Note: the PDK is modified. The flow below ran on ASAP7 with modified .lib files, in which the cells' delays, pin capacitances and power were randomly rescaled. The results are therefore not those of the original ASAP7. The other PDK files (.lef, .gds, wire RC) are unchanged.

===== src/rtl/uart_frame_parser.sv =====
// uart_frame_parser
// Framing stage behind the UART receiver. It hunts for a start-of-frame
// marker, then collects the length byte, the payload and the checksum.
// The payload is held in a local buffer and replayed on a valid/ready
// stream only after the checksum verifies, so a corrupt frame never
// reaches the consumer.
//
// state     | meaning
// ----------+------------------------------------------------------------
// S_HUNT    | idle, waiting for SOF; other bytes and rx errors ignored
// S_LEN     | SOF seen, next byte is payload length (1..MAX_LEN)
// S_PAYLOAD | storing payload bytes into the buffer, accumulating sum
// S_CSUM    | next byte is checksum; zero total releases the frame
// S_DRAIN   | replaying buffered payload; incoming bytes are dropped
module uart_frame_parser #(
  parameter logic [7:0] SOF     = 8'hA5,
  parameter int         MAX_LEN = 16
) (
  input  logic       clk,
  input  logic       rst_n,
  input  logic [7:0] in_data,
  input  logic       in_valid,
  input  logic       in_error,
  output logic [7:0] out_data,
  output logic       out_valid,
  input  logic       out_ready,
  output logic       out_last,
  output logic       frame_ok,
  output logic       frame_err,
  output logic       overrun,
  output logic       busy
);

  localparam int         AW        = (MAX_LEN > 1) ? $clog2(MAX_LEN) : 1;
  localparam logic [7:0] MAX_LEN_B = 8'(MAX_LEN);

  typedef enum logic [2:0] {
    S_HUNT,
    S_LEN,
    S_PAYLOAD,
    S_CSUM,
    S_DRAIN
  } state_t;

  state_t          state_q, state_d;
  logic [7:0]      len_q, len_d;
  logic [7:0]      sum_q, sum_d;
  logic [AW-1:0]   wr_ptr_q, wr_ptr_d;
  logic [AW-1:0]   rd_ptr_q, rd_ptr_d;
  logic            frame_ok_q, frame_ok_d;
  logic            frame_err_q, frame_err_d;
  logic            overrun_q, overrun_d;

  logic [7:0]      buf_q [MAX_LEN];
  logic            buf_we;

  logic [7:0]      len_last;
  logic [7:0]      csum_total;
  logic            byte_ok;
  logic            xfer;

  // A byte arriving together with an rx error is treated as corrupt.
  assign byte_ok    = in_valid & ~in_error;
  assign len_last   = len_q - 8'd1;
  assign csum_total = sum_q + in_data;

  // Stream outputs decode only from registered state and read pointer.
  assign out_valid = (state_q == S_DRAIN);
  assign out_last  = out_valid && (8'(rd_ptr_q) == len_last);
  assign out_data  = out_valid ? buf_q[rd_ptr_q] : 8'h00;
  assign xfer      = out_valid & out_ready;

  assign frame_ok  = frame_ok_q;
  assign frame_err = frame_err_q;
  assign overrun   = overrun_q;
  assign busy      = (state_q != S_HUNT);

  // Next-state, datapath updates and status pulse decode.
  always_comb begin
    state_d     = state_q;
    len_d       = len_q;
    sum_d       = sum_q;
    wr_ptr_d    = wr_ptr_q;
    rd_ptr_d    = rd_ptr_q;
    frame_ok_d  = 1'b0;
    frame_err_d = 1'b0;
    overrun_d   = 1'b0;
    buf_we      = 1'b0;

    case (state_q)
      S_HUNT: begin
        if (byte_ok && (in_data == SOF)) begin
          state_d  = S_LEN;
          sum_d    = 8'h00;
          wr_ptr_d = '0;
        end
      end

      S_LEN: begin
        if (in_error) begin
          frame_err_d = 1'b1;
          state_d     = S_HUNT;
        end else if (in_valid) begin
          if ((in_data == 8'h00) || (in_data > MAX_LEN_B)) begin
            frame_err_d = 1'b1;
            state_d     = S_HUNT;
          end else begin
            len_d   = in_data;
            sum_d   = in_data;
            state_d = S_PAYLOAD;
          end
        end
      end

      S_PAYLOAD: begin
        if (in_error) begin
          frame_err_d = 1'b1;
          state_d     = S_HUNT;
        end else if (in_valid) begin
          buf_we   = 1'b1;
          wr_ptr_d = wr_ptr_q + AW'(1);
          sum_d    = sum_q + in_data;
          if (8'(wr_ptr_q) == len_last) begin
            state_d = S_CSUM;
          end
        end
      end

      S_CSUM: begin
        if (in_error) begin
          frame_err_d = 1'b1;
          state_d     = S_HUNT;
        end else if (in_valid) begin
          if (csum_total == 8'h00) begin
            frame_ok_d = 1'b1;
            rd_ptr_d   = '0;
            state_d    = S_DRAIN;
          end else begin
            frame_err_d = 1'b1;
            state_d     = S_HUNT;
          end
        end
      end

      S_DRAIN: begin
        // SOF detection is suspended here; any byte is simply lost.
        if (byte_ok) begin
          overrun_d = 1'b1;
        end
        if (xfer) begin
          if (out_last) begin
            rd_ptr_d = '0;
            state_d  = S_HUNT;
          end else begin
            rd_ptr_d = rd_ptr_q + AW'(1);
          end
        end
      end

      default: begin
        state_d = S_HUNT;
      end
    endcase
  end

  // State, pointers, sum and status pulse registers.
  always_ff @(posedge clk or negedge rst_n) begin
    if (!rst_n) begin
      state_q     <= S_HUNT;
      len_q       <= 8'h00;
      sum_q       <= 8'h00;
      wr_ptr_q    <= '0;
      rd_ptr_q    <= '0;
      frame_ok_q  <= 1'b0;
      frame_err_q <= 1'b0;
      overrun_q   <= 1'b0;
    end else begin
      state_q     <= state_d;
      len_q       <= len_d;
      sum_q       <= sum_d;
      wr_ptr_q    <= wr_ptr_d;
      rd_ptr_q    <= rd_ptr_d;
      frame_ok_q  <= frame_ok_d;
      frame_err_q <= frame_err_d;
      overrun_q   <= overrun_d;
    end
  end

  // Payload storage; contents are only meaningful once a frame verifies.
  always_ff @(posedge clk) begin
    if (buf_we) begin
      buf_q[wr_ptr_q] <= in_data;
    end
  end

endmodule


===== config.mk =====
export PLATFORM = asap7
export DESIGN_NAME = uart_frame_parser
export DESIGN_NICKNAME = d
export VERILOG_FILES = /design/src/rtl/uart_frame_parser.sv
export SDC_FILE = /design/constraint.sdc
export NUM_CORES = 1
export LEC_CHECK = 0
export ABC_CLOCK_PERIOD_IN_PS = 710
export BUFFER_PORTS_ARGS = -buffer_cell BUFx3_ASAP7_75t_R
export CAP_MARGIN = 10
export CELL_PAD_IN_SITES_DETAIL_PLACEMENT = 1
export CELL_PAD_IN_SITES_GLOBAL_PLACEMENT = 1
export CORE_MARGIN = 3
export CORE_UTILIZATION = 54
export CORNER = TC
export CTS_CLUSTER_SIZE = 40
export DETAILED_ROUTE_END_ITERATION = 12
export PLACE_DENSITY_LB_ADDON = 0.1
export SLEW_MARGIN = 20
export SYNTH_ARGS = -nofsm -noshare
export SYNTH_HDL_FRONTEND = slang
export SYNTH_SLANG_ARGS = --single-unit
export TC_NLDM_LIB_FILES = /design/modified/asap7sc7p5t_AO_RVT_TT_nldm_211120.lib /design/modified/asap7sc7p5t_INVBUF_RVT_TT_nldm_220122.lib /design/modified/asap7sc7p5t_OA_RVT_TT_nldm_211120.lib /design/modified/asap7sc7p5t_SIMPLE_RVT_TT_nldm_211120.lib /design/modified/asap7sc7p5t_SEQ_RVT_TT_nldm_220123.lib

===== constraint.sdc =====
# times in ps, capacitances in fF
create_clock -name clk -period 710 [get_ports clk]
set_input_delay 35.5 -clock clk [delete_from_list [all_inputs] [get_ports clk]]
set_output_delay 35.5 -clock clk [all_outputs]
set_load 0.5 [all_outputs]

===== asap7_excerpts/config.mk =====
# Some lines of asap7/config.mk
# A value set with ?= is a default, which the design's own settings replace.
export DONT_USE_CELLS          = *x1p*_ASAP7* *xp*_ASAP7*
export DONT_USE_CELLS          += SDF* ICG*
export IO_PLACER_H             ?= M4
export IO_PLACER_V             ?= M5
export MIN_ROUTING_LAYER       ?= M2
export MIN_CLK_ROUTING_LAYER   ?= M4
export MAX_ROUTING_LAYER       ?= M7

===== asap7_excerpts/tech.lef =====
# Some lines of asap7/lef/asap7_tech_1x_201209.lef
LAYER M2
  TYPE ROUTING ;
  DIRECTION HORIZONTAL ;
  WIDTH 0.018 ;
  PITCH 0.045 0.036 ;
END M2
LAYER M3
  TYPE ROUTING ;
  DIRECTION VERTICAL ;
  PITCH 0.036 ;
  WIDTH 0.018 ;
END M3
LAYER M4
  TYPE ROUTING ;
  DIRECTION HORIZONTAL ;
  PITCH 0.048 ;
  WIDTH 0.024 ;
END M4
LAYER M5
  TYPE ROUTING ;
  DIRECTION VERTICAL ;
  PITCH 0.048 ;
  WIDTH 0.024 ;
END M5
LAYER M6
  TYPE ROUTING ;
  DIRECTION HORIZONTAL ;
  PITCH 0.064 ;
  WIDTH 0.032 ;
END M6
LAYER M7
  TYPE ROUTING ;
  DIRECTION VERTICAL ;
  PITCH 0.064 ;
  WIDTH 0.032 ;
  TYPE ROUTING ;
  DIRECTION VERTICAL ;
END M7
# Some lines of asap7/lef/asap7sc7p5t_28_R_1x_220121a.lef
SITE asap7sc7p5t
  CLASS CORE ;
  SIZE 0.054 BY 0.270 ;
END asap7sc7p5t

===== asap7_excerpts/setRC.tcl =====
# Some lines of asap7/setRC.tcl
# Resistance in kohm and capacitance in fF, per um of wire. Final timing uses extracted values instead.
set_layer_rc -layer M2 -resistance 4.62311E-02 -capacitance 1.84542E-01
set_layer_rc -layer M3 -resistance 3.63251E-02 -capacitance 1.53955E-01
set_layer_rc -layer M4 -resistance 2.03083E-02 -capacitance 1.89434E-01
set_layer_rc -layer M5 -resistance 1.93005E-02 -capacitance 1.71593E-01
set_layer_rc -layer M6 -resistance 1.18619E-02 -capacitance 1.76146E-01
set_layer_rc -layer M7 -resistance 1.25311E-02 -capacitance 1.47030E-01
set_wire_rc -signal -resistance 3.23151E-02 -capacitance 1.73323E-01
set_wire_rc -clock -resistance 5.13971E-02 -capacitance 1.44549E-01

===== asap7_excerpts/modified/cells.lib =====
/* modified .lib (not the original values) */
/* An excerpt, not the whole library; the values are the modified ones that the flow read. Cells:
   for some kinds of gate, the type with the most total area after synthesis of run 1. It also
   covers part of the worst setup path after synthesis of run 1. Some of that path's arcs have their
   delay table, with only the index points near the path's slews and loads. Where several tables fit
   an arc's edges, the slowest sets its delay; tables that set no delay on this path are left out.
   The other tables are samples, cut to their first index points. All files have the units and
   conditions of the first. Everything else is left out. */
/* /design/modified/asap7sc7p5t_AO_RVT_TT_nldm_211120.lib (modified) */
library (asap7sc7p5t_AO_RVT_TT_nldm_211120) {
  delay_model : table_lookup;
  capacitive_load_unit (1,ff);
  leakage_power_unit : "1pW";
  time_unit : "1ps";
  voltage_unit : "1V";
  input_threshold_pct_fall : 50;
  input_threshold_pct_rise : 50;
  nom_voltage : 0.7;
  output_threshold_pct_fall : 50;
  output_threshold_pct_rise : 50;
  slew_lower_threshold_pct_fall : 10;
  slew_lower_threshold_pct_rise : 10;
  slew_upper_threshold_pct_fall : 90;
  slew_upper_threshold_pct_rise : 90;
  lu_table_template (delay_template_7x7_x1) {
    variable_1 : input_net_transition;
    variable_2 : total_output_net_capacitance;
  }
  cell (AO21x1_ASAP7_75t_R) {
    area : 0.08748;
    leakage_power () {
      value : 158.946;
    }
    pin (Y) {
      direction : output;
      function : "(A1 * A2) + (B)";
      max_capacitance : 46.08;
      timing () {
        related_pin : "A1";
        timing_sense : positive_unate;
        timing_type : combinational;
        cell_rise (delay_template_7x7_x1) {
          index_1 ("5, 10");
          index_2 ("0.72, 1.44");
          values ( \
            "21.3722, 25.567", \
            "22.7923, 26.9851" \
          );
        }
      }
    }
    pin (A1) {
      direction : input;
      capacitance : 0.561585;
    }
    pin (A2) {
      direction : input;
      capacitance : 0.57572;
    }
    pin (B) {
      direction : input;
      capacitance : 0.576444;
    }
  }
}
/* /design/modified/asap7sc7p5t_INVBUF_RVT_TT_nldm_220122.lib (modified) */
library (asap7sc7p5t_INVBUF_RVT_TT_nldm_211120) {
  lu_table_template (delay_template_7x7_x1) {
    variable_1 : input_net_transition;
    variable_2 : total_output_net_capacitance;
  }
  cell (BUFx2_ASAP7_75t_R) {
    area : 0.0729;
    leakage_power () {
      value : 186.904;
    }
    pin (Y) {
      direction : output;
      function : "A";
      max_capacitance : 92.16;
      timing () {
        related_pin : "A";
        timing_sense : positive_unate;
        timing_type : combinational;
        cell_fall (delay_template_7x7_x1) {
          index_1 ("5, 10, 20, 40, 80");
          index_2 ("5.76, 11.52");
          values ( \
            "40.1707, 54.6881", \
            "42.7321, 57.2502", \
            "48.0233, 62.6943", \
            "58.0585, 72.6351", \
            "72.1512, 86.8851" \
          );
        }
      }
    }
    pin (A) {
      direction : input;
      capacitance : 0.432766;
    }
  }
  cell (BUFx6f_ASAP7_75t_R) {
    area : 0.1458;
    pin (Y) {
      direction : output;
      function : "A";
      max_capacitance : 184.32;
      timing () {
        related_pin : "A";
        timing_sense : positive_unate;
        timing_type : combinational;
        cell_rise (delay_template_7x7_x1) {
          index_1 ("10, 20, 40");
          index_2 ("5.76, 11.52");
          values ( \
            "28.2546, 34.6425", \
            "33.1983, 39.5597", \
            "40.7861, 47.2173" \
          );
        }
      }
    }
    pin (A) {
      direction : input;
      capacitance : 0.974325;
    }
  }
  cell (INVx1_ASAP7_75t_R) {
    area : 0.04374;
    leakage_power () {
      value : 109.48;
    }
    pin (Y) {
      direction : output;
      function : "!A";
      max_capacitance : 46.08;
      timing () {
        related_pin : "A";
        timing_sense : negative_unate;
        timing_type : combinational;
        cell_rise (delay_template_7x7_x1) {
          index_1 ("5, 10");
          index_2 ("0.72, 1.44");
          values ( \
            "7.94322, 11.3174", \
            "10.0043, 13.3583" \
          );
        }
      }
    }
    pin (A) {
      direction : input;
      capacitance : 0.644725;
    }
  }
}
/* /design/modified/asap7sc7p5t_OA_RVT_TT_nldm_211120.lib (modified) */
library (asap7sc7p5t_OA_RVT_TT_nldm_211120) {
  lu_table_template (delay_template_7x7_x1) {
    variable_1 : input_net_transition;
    variable_2 : total_output_net_capacitance;
  }
  power_lut_template (power_template_7x7_x1) {
    variable_1 : input_transition_time;
    variable_2 : total_output_net_capacitance;
  }
  cell (OA21x2_ASAP7_75t_R) {
    area : 0.10206;
    leakage_power () {
      value : 359.2;
    }
    pin (Y) {
      direction : output;
      function : "(A1 * B) + (A2 * B)";
      max_capacitance : 92.16;
      timing () {
        related_pin : "A1";
        timing_sense : positive_unate;
        timing_type : combinational;
        cell_rise (delay_template_7x7_x1) {
          index_1 ("5, 10, 20");
          index_2 ("1.44, 2.88, 5.76");
          values ( \
            "22.0866, 25.9483, 32.6509", \
            "23.6792, 27.5382, 34.2325", \
            "27.1454, 30.9459, 37.652" \
          );
        }
      }
      internal_power () {
        related_pin : "B";
        when : "(!A1 * A2)";
        rise_power (power_template_7x7_x1) {
          index_1 ("5, 10");
          index_2 ("1.44, 2.88, 5.76");
          values ( \
            "0.176781, 0.185324, 0.193991", \
            "0.173012, 0.181298, 0.190186" \
          );
        }
      }
    }
    pin (A1) {
      direction : input;
      capacitance : 0.637887;
    }
    pin (A2) {
      direction : input;
      capacitance : 0.672625;
    }
    pin (B) {
      direction : input;
      capacitance : 0.658552;
    }
  }
}
/* /design/modified/asap7sc7p5t_SIMPLE_RVT_TT_nldm_211120.lib (modified) */
library (asap7sc7p5t_SIMPLE_RVT_TT_nldm_211120) {
  lu_table_template (delay_template_7x7_x1) {
    variable_1 : input_net_transition;
    variable_2 : total_output_net_capacitance;
  }
  power_lut_template (power_template_7x7_x1) {
    variable_1 : input_transition_time;
    variable_2 : total_output_net_capacitance;
  }
  cell (AND3x1_ASAP7_75t_R) {
    area : 0.08748;
    leakage_power () {
      value : 135.018;
    }
    pin (Y) {
      direction : output;
      function : "(A * B * C)";
      max_capacitance : 46.08;
      timing () {
        related_pin : "A";
        timing_sense : positive_unate;
        timing_type : combinational;
        cell_rise (delay_template_7x7_x1) {
          index_1 ("20, 40");
          index_2 ("0.72, 1.44");
          values ( \
            "28.6716, 32.7632", \
            "34.0318, 38.2462" \
          );
        }
      }
    }
    pin (A) {
      direction : input;
      capacitance : 0.631038;
    }
    pin (B) {
      direction : input;
      capacitance : 0.591726;
    }
    pin (C) {
      direction : input;
      capacitance : 0.59095;
    }
  }
  cell (FAx1_ASAP7_75t_R) {
    area : 0.20412;
    pin (CON) {
      direction : output;
      function : "(!A * !B) + (!A * !CI) + (!B * !CI)";
      max_capacitance : 46.08;
      timing () {
        related_pin : "CI";
        timing_sense : negative_unate;
        timing_type : combinational;
        when : "(!A * B)";
        cell_rise (delay_template_7x7_x1) {
          index_1 ("10, 20");
          index_2 ("1.44, 2.88, 5.76");
          values ( \
            "23.0311, 33.2042, 53.5279", \
            "25.7947, 35.954, 56.2418" \
          );
        }
      }
    }
    pin (SN) {
      direction : output;
      function : "(A * B * !CI) + (A * !B * CI) + (!A * B * CI) + (!A * !B * !CI)";
      max_capacitance : 46.08;
    }
    pin (A) {
      direction : input;
      capacitance : 1.79042;
    }
    pin (B) {
      direction : input;
      capacitance : 1.95678;
    }
    pin (CI) {
      direction : input;
      capacitance : 1.46457;
    }
  }
  cell (MAJx2_ASAP7_75t_R) {
    area : 0.13122;
    leakage_power () {
      value : 346.088;
    }
    pin (Y) {
      direction : output;
      function : "(A * B) + (A * C) + (B * C)";
      max_capacitance : 92.16;
    }
    pin (A) {
      direction : input;
      capacitance : 0.585666;
    }
    pin (B) {
      direction : input;
      capacitance : 1.10516;
    }
    pin (C) {
      direction : input;
      capacitance : 0.93983;
    }
  }
  cell (NAND2x1_ASAP7_75t_R) {
    area : 0.08748;
    leakage_power () {
      value : 198.893;
    }
    pin (Y) {
      direction : output;
      function : "(!A) + (!B)";
      max_capacitance : 46.08;
      timing () {
        related_pin : "A";
        timing_sense : negative_unate;
        timing_type : combinational;
        cell_rise (delay_template_7x7_x1) {
          index_1 ("5, 10");
          index_2 ("0.72, 1.44, 2.88");
          values ( \
            "12.7638, 16.4098, 23.521", \
            "14.8738, 18.6394, 25.7269" \
          );
        }
      }
      internal_power () {
        related_pin : "B";
        rise_power (power_template_7x7_x1) {
          index_1 ("5, 10, 20");
          index_2 ("0.72, 1.44, 2.88");
          values ( \
            "0.217162, 0.225801, 0.232798", \
            "0.208619, 0.215387, 0.223216", \
            "0.200168, 0.205317, 0.213118" \
          );
        }
      }
    }
    pin (A) {
      direction : input;
      capacitance : 0.802048;
    }
    pin (B) {
      direction : input;
      capacitance : 0.802168;
    }
  }
  cell (NOR2x1_ASAP7_75t_R) {
    area : 0.08748;
    leakage_power () {
      value : 225.673;
    }
    pin (Y) {
      direction : output;
      function : "(!A * !B)";
      max_capacitance : 46.08;
      timing () {
        related_pin : "A";
        timing_sense : negative_unate;
        timing_type : combinational;
        cell_rise (delay_template_7x7_x1) {
          index_1 ("5, 10");
          index_2 ("0.72, 1.44");
          values ( \
            "10.2557, 13.356", \
            "11.9173, 15.042" \
          );
        }
      }
    }
    pin (A) {
      direction : input;
      capacitance : 1.07146;
    }
    pin (B) {
      direction : input;
      capacitance : 1.08838;
    }
  }
  cell (OR3x1_ASAP7_75t_R) {
    area : 0.08748;
    leakage_power () {
      value : 139.289;
    }
    pin (Y) {
      direction : output;
      function : "(A) + (B) + (C)";
      max_capacitance : 46.08;
      timing () {
        related_pin : "A";
        timing_sense : positive_unate;
        timing_type : combinational;
        cell_rise (delay_template_7x7_x1) {
          index_1 ("5, 10, 20");
          index_2 ("0.72, 1.44, 2.88");
          values ( \
            "13.4377, 16.5286, 22.4025", \
            "15.1302, 18.2152, 24.0984", \
            "18.034, 21.1265, 27.0161" \
          );
        }
      }
    }
    pin (A) {
      direction : input;
      capacitance : 0.514613;
    }
    pin (B) {
      direction : input;
      capacitance : 0.481164;
    }
    pin (C) {
      direction : input;
      capacitance : 0.481413;
    }
  }
  cell (TIEHIx1_ASAP7_75t_R) {
    area : 0.04374;
    leakage_power () {
      value : 1.70106;
    }
    pin (H) {
      direction : output;
      function : "1";
    }
  }
  cell (XNOR2x2_ASAP7_75t_R) {
    area : 0.16038;
    leakage_power () {
      value : 522.747;
    }
    pin (Y) {
      direction : output;
      function : "(A * B) + (!A * !B)";
      max_capacitance : 92.16;
      timing () {
        related_pin : "B";
        timing_sense : negative_unate;
        timing_type : combinational;
        when : "!A";
        cell_fall (delay_template_7x7_x1) {
          index_1 ("40, 80, 160");
          index_2 ("1.44, 2.88, 5.76");
          values ( \
            "53.1239, 57.7103, 65.187", \
            "60.2168, 64.77, 72.2238", \
            "70.1834, 74.7537, 82.2329" \
          );
        }
      }
    }
    pin (A) {
      direction : input;
      capacitance : 1.00183;
    }
    pin (B) {
      direction : input;
      capacitance : 0.968558;
    }
  }
}
/* /design/modified/asap7sc7p5t_SEQ_RVT_TT_nldm_220123.lib (modified) */
library (asap7sc7p5t_SEQ_RVT_TT_nldm_220123) {
  lu_table_template (delay_template_7x7) {
    variable_1 : input_net_transition;
    variable_2 : total_output_net_capacitance;
  }
  power_lut_template (passive_power_template_7x1) {
    variable_1 : input_transition_time;
  }
  cell (DFFHQNx1_ASAP7_75t_R) {
    area : 0.2916;
    leakage_power () {
      value : 578.937;
    }
    pin (QN) {
      direction : output;
      function : "IQN";
      max_capacitance : 46.08;
      timing () {
        related_pin : "CLK";
        timing_sense : non_unate;
        timing_type : rising_edge;
        cell_rise (delay_template_7x7) {
          index_1 ("5, 10, 20");
          index_2 ("0.72, 1.44");
          values ( \
            "48.761, 53.8288", \
            "50.5558, 55.6293", \
            "53.9444, 59.0194" \
          );
        }
      }
    }
    pin (CLK) {
      direction : input;
      capacitance : 0.484231;
      internal_power () {
        when : "(!D * !QN)";
        fall_power (passive_power_template_7x1) {
          index_1 ("5, 10");
          values ( \
            "0.671389, 0.667374" \
          );
        }
      }
    }
    pin (D) {
      direction : input;
      capacitance : 0.569998;
    }
    ff (IQN,IQNN) {
      clocked_on : "CLK";
      next_state : "!D";
    }
  }
}

Results with the modified .lib:
**Cells and area after synthesis of run 1, for the excerpt's cell types**

Instances and area:

| cell type | count | area of all instances (um^2) |
|---|---|---|
| DFFHQNx1 | 128 | 37.325 |
| OA21x2 | 110 | 11.227 |
| NAND2x1 | 128 | 11.197 |
| AO21x1 | 99 | 8.661 |
| AND3x1 | 47 | 4.112 |
| INVx1 | 91 | 3.980 |
| BUFx2 | 53 | 3.864 |
| NOR2x1 | 43 | 3.762 |
| OR3x1 | 39 | 3.412 |
| XNOR2x2 | 18 | 2.887 |
| BUFx6f | 9 | 1.312 |
| MAJx2 | 3 | 0.394 |
| FAx1 | 1 | 0.204 |
| TIEHIx1 | 1 | 0.044 |
| types not in the excerpt (29) | 230 | 34.657 |
| all cells | 1,000 | 127.036 |

**Worst setup path after synthesis of run 1, arc by arc**

Ideal clock, no wire load.

- Kind: in2reg
- Arrival at the input port: 35.5 ps

Arc by arc:

| cell type | pins | edges | input slew (ps) | load capacitance (fF) | arc delay (ps) |
|---|---|---|---|---|---|
| BUFx2 | A to Y | fall to fall | 0.0 | 6.05 | 38.3 |
| BUFx2 | A to Y | fall to fall | 36.8 | 6.30 | 57.9 |
| AND2x2 | B to Y | fall to fall | 38.8 | 1.46 | 33.6 |
| FAx1 | CI to CON | fall to rise | 11.9 | 1.61 | 24.8 |
| XNOR2x2 | B to Y | rise to fall | 43.9 | 2.08 | 55.9 |
| XNOR2x2 | B to Y | fall to rise | 18.0 | 0.59 | 38.0 |
| AND4x1 | C to Y | rise to rise | 11.9 | 1.26 | 37.0 |
| AND3x1 | A to Y | rise to rise | 22.0 | 0.61 | 28.6 |
| AND4x1 | D to Y | rise to rise | 13.2 | 0.97 | 35.7 |
| BUFx6f | A to Y | rise to rise | 19.0 | 7.56 | 34.7 |
| AND2x4 | B to Y | rise to rise | 23.2 | 0.57 | 23.4 |

- Data arrival time: 443.3 ps
- Required time: 690.4 ps
- Setup slack: 247.1 ps

Results with the modified .lib:
==> results.ini, run 1 <==
[sta]
skew_ps=8.72
worst_pin_slew_ps=232
hold_slack_ps=3.39
finalHoldViolations=0
report.final.slew_viol_count=0
rsz0062_at_grt=false
layout_worst_path_cycle_share_pct=88.3
finalCriticalPeriod_ps=627
finalSetupTns_ps=0
finalSetupViolCount=0
slew_headroom_pct=27.4
max_freq_ghz=1.59
setup_ws_ps=83.0

[critical_path]
worst_setup_path_end_kind=output pin
cp_max_fo=39
critPathBufInv=6
slowest_delay_ps=69
critPathKind=register to output pin
cp.arrival_ps=592
crit_required_ps=675
start_kind=register
cp_top_family=buffers and inverters
crit_chain=BUFx6f > BUFx16f > BUFx16f > NAND2x1 > OA211x2 > INVx1 > OA211x2 > OR3x1 > INVx1 > OA21x2 > BUFx3
crit_path_top_delay_cell=DFFASRHQNx1

[synth]
synth_area_leaders=DFFHQNx1 29%, DFFASRHQNx1 9.0%, OA21x2 8.8%
synthArstFlopShare_pct=19.0
ys.warnings.count=1
synthCells=1000
seq_area_frac_synth_pct=38.3
postSynthAreaPerCell_um2=0.127
syn_area_um2=127
ys_types=43
yosys_most_used_dff=DFFHQNx1
yosysTopAreaCell=DFFHQNx1
synthTopCellsByCount=128 x DFFHQNx1, 128 x NAND2x1, 110 x OA21x2
synth-seq-cells=158
synth_top_area_share_pct=29.4

[floorplanning]
fp.dieH_um=21.3
fp.dieW_um=21.3
floorplan.initialDensity_pct=56.0
dieArea_um2=455
core_region_area_um2=227
num_rows=55
ioPinCount=27

[place]
pre_cts_slack_ps=199
gp_congestion=0.551
detailed_place_hpwl_um=1790
portBuffers=26

[clock_network]
numCtsBuffers=17
clk_latency_ps=127
cts_tree=done
cts_setup_buffers=0
cts_root_buf=BUFx4
path_clk_slew_ps=26
cts.repair.resized=0
cts_hold_buf=21
h-tree-depth=4
cts_num_sinks=158
cts.path.max_buffers=2

[power_and_ir_drop]
p_seq_share_pct=37.9
sw_frac_of_total_pct=22.3
leakagePower_nw=255
combPwrFrac_pct=20.0
clkPwrFrac_pct=42.1
intPower_mw=0.708
max-vdd-ir-drop_mv=3.00
pwr_density_cell_nw_per_um2=6770
switchingPower_mw=0.203

[global_route]
grt_start_max_net_pins=111
grt_pass1_wl_um=4240
grtUsageTotal_pct=7.20
overflow=0
grt_pass1_vias=7909

[layout]
nNetsFinal=1032
drive_gt1_share_pct=32.2
antenna_cells=0
finish.utilization_pct=59.3
areaGrowthSynthToFinish_pct=5.99

[detailed_routing]
via_per_inst=7.58
num_vias=8647
wl_um=2760
drt_iter0_drc=224
drc_errors=0
postRouteAntennaNets=0
wl_per_cell_um=2.42
dr.pass1.iters=3

[min_path]
hp-class=input pin to register

[status]
status=completed

[run]
drv_cap=0

-- cell usage in the layout, fill, tap and decap left out, drive strengths merged --
| master | count |
|---|---|
| DFFHQN | 128 |
| DFFASRHQN | 30 |
| OR2 | 1 |
| AO31 | 1 |
| OR3 | 39 |
| OA21 | 110 |
| AND5 | 4 |
| XNOR2 | 20 |
| AOI22 | 5 |
| OAI22 | 4 |
| OA211 | 52 |
| MAJ | 3 |
| AO222 | 1 |
| AOI21 | 12 |
| FA | 1 |
| NOR2 | 44 |
| NAND2 | 130 |
| INV | 101 |
| AO21 | 100 |
| AO22 | 1 |
| AO32 | 2 |
| AND4 | 6 |
| OAI21 | 13 |
| OR4 | 8 |
| XOR2 | 6 |
| TIEHI | 30 |
| AO221 | 4 |
| BUF | 80 |
| NAND3 | 2 |
| AND2 | 45 |
| AND3 | 47 |
| OA222 | 1 |
-- cell type report --
type	instances	area, µm²
Multi-Input combinational cell	662	66.1
Tap cell	110	3.21
Clock inverter	6	0.510
Clock buffer	26	5.64
Fill cell	1646	92.3
Sequential cell	158	48.7
Inverter	95	4.23
Tie cell	30	1.31
Timing Repair Buffer	54	4.93
-- state kept, by name (all words and copies together), names as in the netlist --
| name | cells |
|---|---|
| buf_q | 128 |
| frame_err | 1 |
| frame_ok | 1 |
| len_q | 8 |
| overrun | 1 |
| rd_ptr_q | 4 |
| state_q | 3 |
| sum_q | 8 |
| wr_ptr_q | 4 |
-- power by group through the flow --
| stage | sequential, mW | clock (mW) | combinational, mW |
|---|---|---|---|
| floorplan | 0.348 | 0 | 0.175 |
| global placement | 0.357 | 0 | 0.174 |
| detailed placement | 0.357 | 0 | 0.176 |
| CTS | 0.346 | 0.384 | 0.181 |
| global route | 0.347 | 0.393 | 0.190 |
| finish | 0.346 | 0.383 | 0.183 |
-- worst paths after layout --
check,start,end,slack (ps),cells after the start
max in group asynchronous,rst_n,wr_ptr_q[1],635,4
worst min register to register,buf_q[13][3],buf_q[13][3],59,1
worst max register to register,state_q[1],buf_q[5][2],187,6
worst max-delay path,rd_ptr_q[0],out_data[7],83,11
worst min-delay path,in_data[6],buf_q[4][6],3,3
min in group asynchronous,rst_n,sum_q[4],22,4
-- per-stage QoR --
stage               total power, mW  cell area (µm²)  cells
detailed placement            0.533              126   1085
CTS                           0.911              134   1138
global route                  0.930              135   1141
global placement              0.531              126   1085
floorplan                     0.522              128   1029
finish                        0.911              135   1141
-- worst min-delay path, delay by kind of cell --
family,cells,cell delay (ps)
buffers and inverters,2,73
AOI/OAI and AO/OA,1,36
-- routing by layer --
layer / routed length (µm) / vias to the layer above / global-route usage [%]
M2: 1130 / 4880 / 17.3
M1: - / 3350 / -
M3: 1320 / 370 / 14.0
M7: 0 / - / 0
M5: 51 / 2 / 1.46
M4: 254 / 45 / 2.16
M6: 0 / 0 / 0
-- cells by family after synthesis --
group	share of synthesized area [%]
AND/OR/NAND/NOR	23.2
AO/OA/AOI/OAI	25.0
buffers and inverters	9.58
flip-flops	38.3
XOR/XNOR	3.31
adder cells (fa/ha/maj)	0.471
other	0.0344
No activity file was read; power rests on OpenSTA's default activity.
==> run 2, diff against run 1 <==
--- a/config.mk
+++ b/config.mk
@@ -13,9 +13,10 @@
 export CORE_MARGIN = 3
 export CORE_UTILIZATION = 54
 export CORNER = TC
+export CTS_CLUSTER_DIAMETER = 25
 export CTS_CLUSTER_SIZE = 40
 export DETAILED_ROUTE_END_ITERATION = 12
-export PLACE_DENSITY_LB_ADDON = 0.1
+export PLACE_DENSITY_LB_ADDON = 0.2
 export SLEW_MARGIN = 20
 export SYNTH_ARGS = -nofsm -noshare
 export SYNTH_HDL_FRONTEND = slang
Results with the modified .lib:
==> results.ini, run 2 (synthesis results as in run 1) <==
[detailed_routing]
dr.pass1.iters=4  ; +1
wl_um=2770  ; +0.44%
drt_iter0_drc=240  ; +7.1%
drc_errors=0  ; unchanged
via_per_inst=7.64  ; +0.80%
num_vias=8724  ; +0.89%
wl_per_cell_um=2.43  ; +0.35%
postRouteAntennaNets=0  ; unchanged

[clock_network]
numCtsBuffers=17  ; unchanged
path_clk_slew_ps=28  ; +2 ps
cts.repair.resized=0  ; unchanged
cts_num_sinks=158  ; unchanged
clk_latency_ps=126  ; about the same
cts_hold_buf=23  ; +9.5%
cts_root_buf=BUFx4
cts_tree=done
cts_setup_buffers=0  ; unchanged
cts.path.max_buffers=2  ; unchanged
h-tree-depth=4  ; unchanged

[critical_path]
start_kind=register
critPathBufInv=3  ; -3
crit_top_cell=OA21x2
worst_setup_path_end_kind=output pin
cp-startpoint=rd_ptr_q[2]
crit_required_ps=675  ; about the same
cp.arrival_ps=576  ; -16 ps
r2r-start=state_q[1]
critPathKind=register to output pin
cp_top_family=buffers and inverters
cp_max_fo=21  ; -46%
crit_path_top_delay_cell=DFFASRHQNx1
slowest_delay_ps=141  ; +72 ps
crit_chain=INVx1 > OA21x2 > OA21x2 > OR3x1 > INVx1 > OA21x2 > BUFx3

[place]
gp_congestion=0.546  ; -0.93%
dpl_cell_area_um2=126  ; about the same
portBuffers=26  ; unchanged
pre_cts_slack_ps=207  ; +7.33 ps
dp.cells=1084  ; -0.092%
detailed_place_hpwl_um=1790  ; -0.36%

[power_and_ir_drop]
max-vdd-ir-drop_mv=2.64  ; -12%
leakagePower_nw=252  ; -1.0%
p_total_mw=0.821  ; -9.9%
pwr_density_cell_nw_per_um2=6140  ; -9.3%

[layout]
regMostFlops=buf_q
finish.utilization_pct=58.9  ; -0.40 points
antenna_cells=0  ; unchanged
layout_common_cells=128 x NAND2x1, 128 x DFFHQNx1, 110 x OA21x2
post_layout_nonfiller_instances=1142  ; +0.088%
fin_area_um2=134  ; -0.68%
drive_gt1_share_pct=32.2  ; about the same
nNetsFinal=1033  ; +0.097%
largestRegisters=buf_q (128), len_q (8), sum_q (8)
largest_reg_flops=128  ; unchanged
areaGrowthSynthToFinish_pct=5.27

[sta]
worst_pin_slew_ps=243  ; +11.0 ps
slew_headroom_pct=24.0  ; -3.4 points
skew_ps=8.55  ; -0.171 ps
setup_ws_ps=98.7  ; +15.8 ps
finalHoldViolations=0  ; unchanged
report.final.slew_viol_count=0  ; unchanged
finalCriticalPeriod_ps=611  ; -15.8 ps
finalSetupTns_ps=0  ; unchanged
max_freq_ghz=1.64  ; +2.6%
layout_worst_path_cycle_share_pct=86.1  ; -2.2 points
rsz0062_at_grt=false
finalSetupViolCount=0  ; unchanged
hold_slack_ps=7.36  ; +3.97 ps

[global_route]
grt_start_max_net_pins=111  ; unchanged
grt_pass1_vias=7934  ; +0.32%
grt_pass1_wl_um=4300  ; +1.4%
overflow=0  ; unchanged
grtUsageTotal_pct=7.23  ; +0.028 points

[floorplanning]
fp.dieW_um=21.3  ; unchanged
fp.dieH_um=21.3  ; unchanged
num_rows=55  ; unchanged
core_region_area_um2=227  ; unchanged
floorplan.initialDensity_pct=56.0  ; unchanged
dieArea_um2=455  ; unchanged
ioPinCount=27  ; unchanged

[run]
drv_cap=0  ; unchanged

[min_path]
min-delay-start=in_data[2]
hp-class=input pin to register

[status]
status=completed

[run 2: cell types whose count changed in the layout (fill, tap and decap cells not counted)]
cell / before / now
INVx4: 1 / 4
BUFx3: 30 / 28
CKINVDCx5p33: 0 / 2
INVx6: 0 / 3
BUFx24: 4 / 0
INVx1: 91 / 92
BUFx6f: 3 / 1
[run 2: power breakdown]
part	total, mW	switching (mW)	internal [mW]
Sequential	0.346	0.0220	0.324
Clock	0.294	0.114	0.180
Combinational	0.182	0.0777	0.104
Total	0.821	0.214	0.608
[run 2: path summary, 6_finish.rpt]
check,endpoint,slack [ps],depth (start not counted)
max reg2reg,buf_q[5][4],187,6
min reg2reg,buf_q[13][4],58,1
max,out_data[1],99,7
min in group asynchronous,sum_q[5],23,4
min,len_q[2],7,3
max in group asynchronous,len_q[2],633,4
[run 2: cell type report]
type | count | area (µm²)
clock buffers | 17 | 3.37
clock inverters | 15 | 1.81
fillers | 1663 | 93.2
inverters | 95 | 4.23
multi-input cells | 662 | 66.1
flip-flops and latches | 158 | 48.7
well taps | 110 | 3.21
tie cells | 30 | 1.31
repair buffers | 55 | 4.99
[run 2: layer usage]
metal	wire length (µm)	part of all wire (%)	track usage [%]	vias up
M7	0	0	0	-
M6	0	0	0	0
M5	45	1.6	1.34	0
M4	224	8.1	1.64	43
M3	1350	49	14.3	408
M2	1150	41	17.6	4921
M1	-	-	-	3352
[run 2: worst min-delay path: stages]
cell,delay [ps]
BUFx2,23
BUFx3,55
OA21x2,38
==> run 3, diff against run 2 <==
--- a/config.mk
+++ b/config.mk
@@ -5,13 +5,14 @@
 export SDC_FILE = /design/constraint.sdc
 export NUM_CORES = 1
 export LEC_CHECK = 0
+export ABC_AREA = 1
 export ABC_CLOCK_PERIOD_IN_PS = 710
 export BUFFER_PORTS_ARGS = -buffer_cell BUFx3_ASAP7_75t_R
 export CAP_MARGIN = 10
 export CELL_PAD_IN_SITES_DETAIL_PLACEMENT = 1
 export CELL_PAD_IN_SITES_GLOBAL_PLACEMENT = 1
 export CORE_MARGIN = 3
-export CORE_UTILIZATION = 54
+export CORE_UTILIZATION = 55
 export CORNER = TC
 export CTS_CLUSTER_DIAMETER = 25
 export CTS_CLUSTER_SIZE = 40
Results with the modified .lib:
==> results.ini, run 3 <==
[detailed_routing]
via_per_inst=7.74  ; +1.3%
dr.pass1.iters=4  ; unchanged
wl_per_cell_um=2.55  ; +5.2%
wl_um=2780  ; +0.36%
postRouteAntennaNets=0  ; unchanged
num_vias=8427  ; -3.4%
drc_errors=0  ; unchanged
drt_iter0_drc=209  ; -13%

[synth]
ys.warnings.count=1  ; unchanged
yosysTopAreaCell=DFFHQNx1
yosys_most_used_dff=DFFHQNx1
synthTopCellsByCount=192 x AO21x1, 170 x NOR2x1, 128 x DFFHQNx1
synthCells=955  ; -4.5%
synth_top_area_share_pct=29.3  ; -0.11 points
syn_area_um2=128  ; +0.37%
synthArstFlopShare_pct=19.0  ; unchanged
synth-seq-cells=158  ; unchanged
synthMostInstantiatedCell=AO21x1
ys_types=47  ; +9.3%
synth_area_leaders=DFFHQNx1 29%, AO21x1 13%, NOR2x1 12%
postSynthAreaPerCell_um2=0.134  ; +5.1%
seq_area_frac_synth_pct=38.2  ; -0.14 points

[sta]
slew_headroom_pct=29.3  ; +5.3 points
finalSetupTns_ps=0  ; unchanged
skew_ps=10.8  ; +2.29 ps
layout_worst_path_cycle_share_pct=88.7  ; +2.6 points
rsz0062_at_grt=false
hold_slack_ps=6.07  ; -1.29 ps
finalCriticalPeriod_ps=630  ; +18.3 ps
report.final.slew_viol_count=0  ; unchanged
max_freq_ghz=1.59  ; -2.9%
finalHoldViolations=0  ; unchanged
worst_pin_slew_ps=226  ; -16.9 ps
setup_ws_ps=80.4  ; -18.3 ps
finalSetupViolCount=0  ; unchanged

[clock_network]
path_clk_slew_ps=27  ; about the same
cts.repair.resized=0  ; unchanged
cts_root_buf=BUFx4
cts_num_sinks=158  ; unchanged
h-tree-depth=4  ; unchanged
numCtsBuffers=17  ; unchanged
cts.path.max_buffers=2  ; unchanged
clk_latency_ps=128  ; about the same
cts_tree=done

[place]
gp_congestion=0.539  ; -1.3%
portBuffers=26  ; unchanged
dpl_cell_area_um2=124  ; -1.5%
pre_cts_slack_ps=215  ; +8.75 ps
detailed_place_hpwl_um=1860  ; +3.8%

[critical_path]
r2r-end=state_q[2]
crit_chain=INVx1 > OA211x2 > AO221x1 > AOI21x1 > BUFx3
crit_required_ps=675  ; about the same
worst_setup_path_end_kind=output pin
ff2ff_setup_slack_ps=200  ; +13 ps
critPathKind=register to output pin
reg2reg_depth=7  ; +1
start_kind=register
r2r-start=rd_ptr_q[2]
slowest_delay_ps=133  ; -8 ps
cp_max_fo=19  ; -9.5%
crit_path_top_delay_cell=DFFASRHQNx1
cp.arrival_ps=594  ; +18 ps

[global_route]
grt_pass1_wl_um=4330  ; +0.84%
grt_start_max_net_pins=41  ; -63%
overflow=0  ; unchanged
grtUsageTotal_pct=7.32  ; +0.090 points
grt_pass1_vias=8076  ; +1.8%

[layout]
regMostFlops=buf_q
final_common_cell=AO21x1
drive_gt1_share_pct=20.0  ; -12 points
layout_common_cells=192 x AO21x1, 170 x NOR2x1, 128 x DFFHQNx1
largest_reg_flops=128  ; unchanged
antenna_cells=0  ; unchanged
nNetsFinal=980  ; -5.1%
fin_area_um2=132  ; -1.7%
largestRegisters=buf_q (128), len_q (8), sum_q (8)
areaGrowthSynthToFinish_pct=3.15

[run]
drv_cap=0  ; unchanged

[status]
status=completed

[power_and_ir_drop]
pwr_density_cell_nw_per_um2=7300  ; +19%
leakagePower_nw=236  ; -6.2%
max-vdd-ir-drop_mv=3.17  ; +20%

[min_path]
hp-class=input pin to register
holdPathStages=3  ; unchanged
min-delay-start=in_data[7]
holdPathEnd=buf_q[7][7]

[floorplanning]
num_rows=55  ; unchanged
floorplan.initialDensity_pct=56.6  ; +0.61 points
dieArea_um2=451  ; -1.0%
fp.dieW_um=21.2  ; -0.52%
ioPinCount=27  ; unchanged
fp.dieH_um=21.2  ; -0.52%
core_region_area_um2=225  ; -0.71%

run 3: cell count changes after synthesis, moves of 16 or more:
cell     delta
AO21x2     +17
NOR2x1    +127
NAND2x1    -90
OA211x2    -24
AO21x1     +93
AND2x2     -29
BUFx6f     +21
OA21x2    -103
AND3x1     -17
OAI21x1    +16
INVx1      -54
run 3: worst max-delay path by stage:
stage | from | end | slack [ps] | cells after the start
detailed placement | rd_ptr_q[2] | state_q[2] | 215 | 7
global placement | rd_ptr_q[2] | out_data[3] | 220 | 5
finish | rd_ptr_q[2] | out_data[4] | 80 | 5
global route | rd_ptr_q[2] | out_data[3] | 62 | 5
floorplan | sum_q[0] | rd_ptr_q[0] | 316 | 12
CTS | rd_ptr_q[2] | out_data[3] | 84 | 5
run 3: kinds of logic (layout without fill, tap and decap cells):
kind of cell	Yosys count	count (layout)	share of synthesized area [%]
XOR/XNOR	25	25	3.19
AO/OA/AOI/OAI	317	317	24.8
adder cells (fa/ha/maj)	3	3	0.366
AND/OR/NAND/NOR	320	320	23.4
flip-flops	158	158	38.2
buffers and inverters	131	126	10.1
other	1	30	0.0343
run 3: repair_timing:
item	in CTS	in global routing
setup buffers	0	0
setup endpoints to repair	0	0
hold endpoints to repair	173	4
hold buffers	14	2
run 3: area by class of cell:
cell class                      count  area (µm²)
Multi-Input combinational cell    665        65.9
Tap cell                          110        3.21
Clock inverter                     12        1.65
Sequential cell                   158        48.7
Fill cell                        1573        93.8
Tie cell                           30        1.31
Inverter                           46        2.29
Clock buffer                       20        4.39
Timing Repair Buffer               48        4.08
run 3: layer usage:
metal | global-route usage [%] | wire, µm
M4 | 1.97 | 258
M7 | 0 | 0
M2 | 16.3 | 1040
M5 | 1.11 | 29
M6 | 0 | 0
M3 | 15.7 | 1450
run 3: power by group:
| group | switching (mW) | internal, mW | total (mW) |
|---|---|---|---|
| Sequential | 0.0294 | 0.340 | 0.370 |
| Clock | 0.113 | 0.231 | 0.344 |
| Combinational | 0.121 | 0.126 | 0.247 |
| Total | 0.264 | 0.697 | 0.961 |
run 3: metrics by stage:
| step | util (%) | power [mW] | instances |
|---|---|---|---|
| floorplan | - | 0.614 | 984 |
| global placement | 55.0 | 0.621 | 1039 |
| detailed placement | 55.2 | 0.626 | 1041 |
| CTS | 58.3 | 0.962 | 1087 |
| global route | 58.4 | 0.983 | 1089 |
| finish | 58.4 | 0.961 | 1089 |
run 3: critical path: cells and delay by family, from the launching register on:
family / cells / cell delay [ps]
flops: 1 / 133
compound gates: 3 / 162
buf+inv: 2 / 166
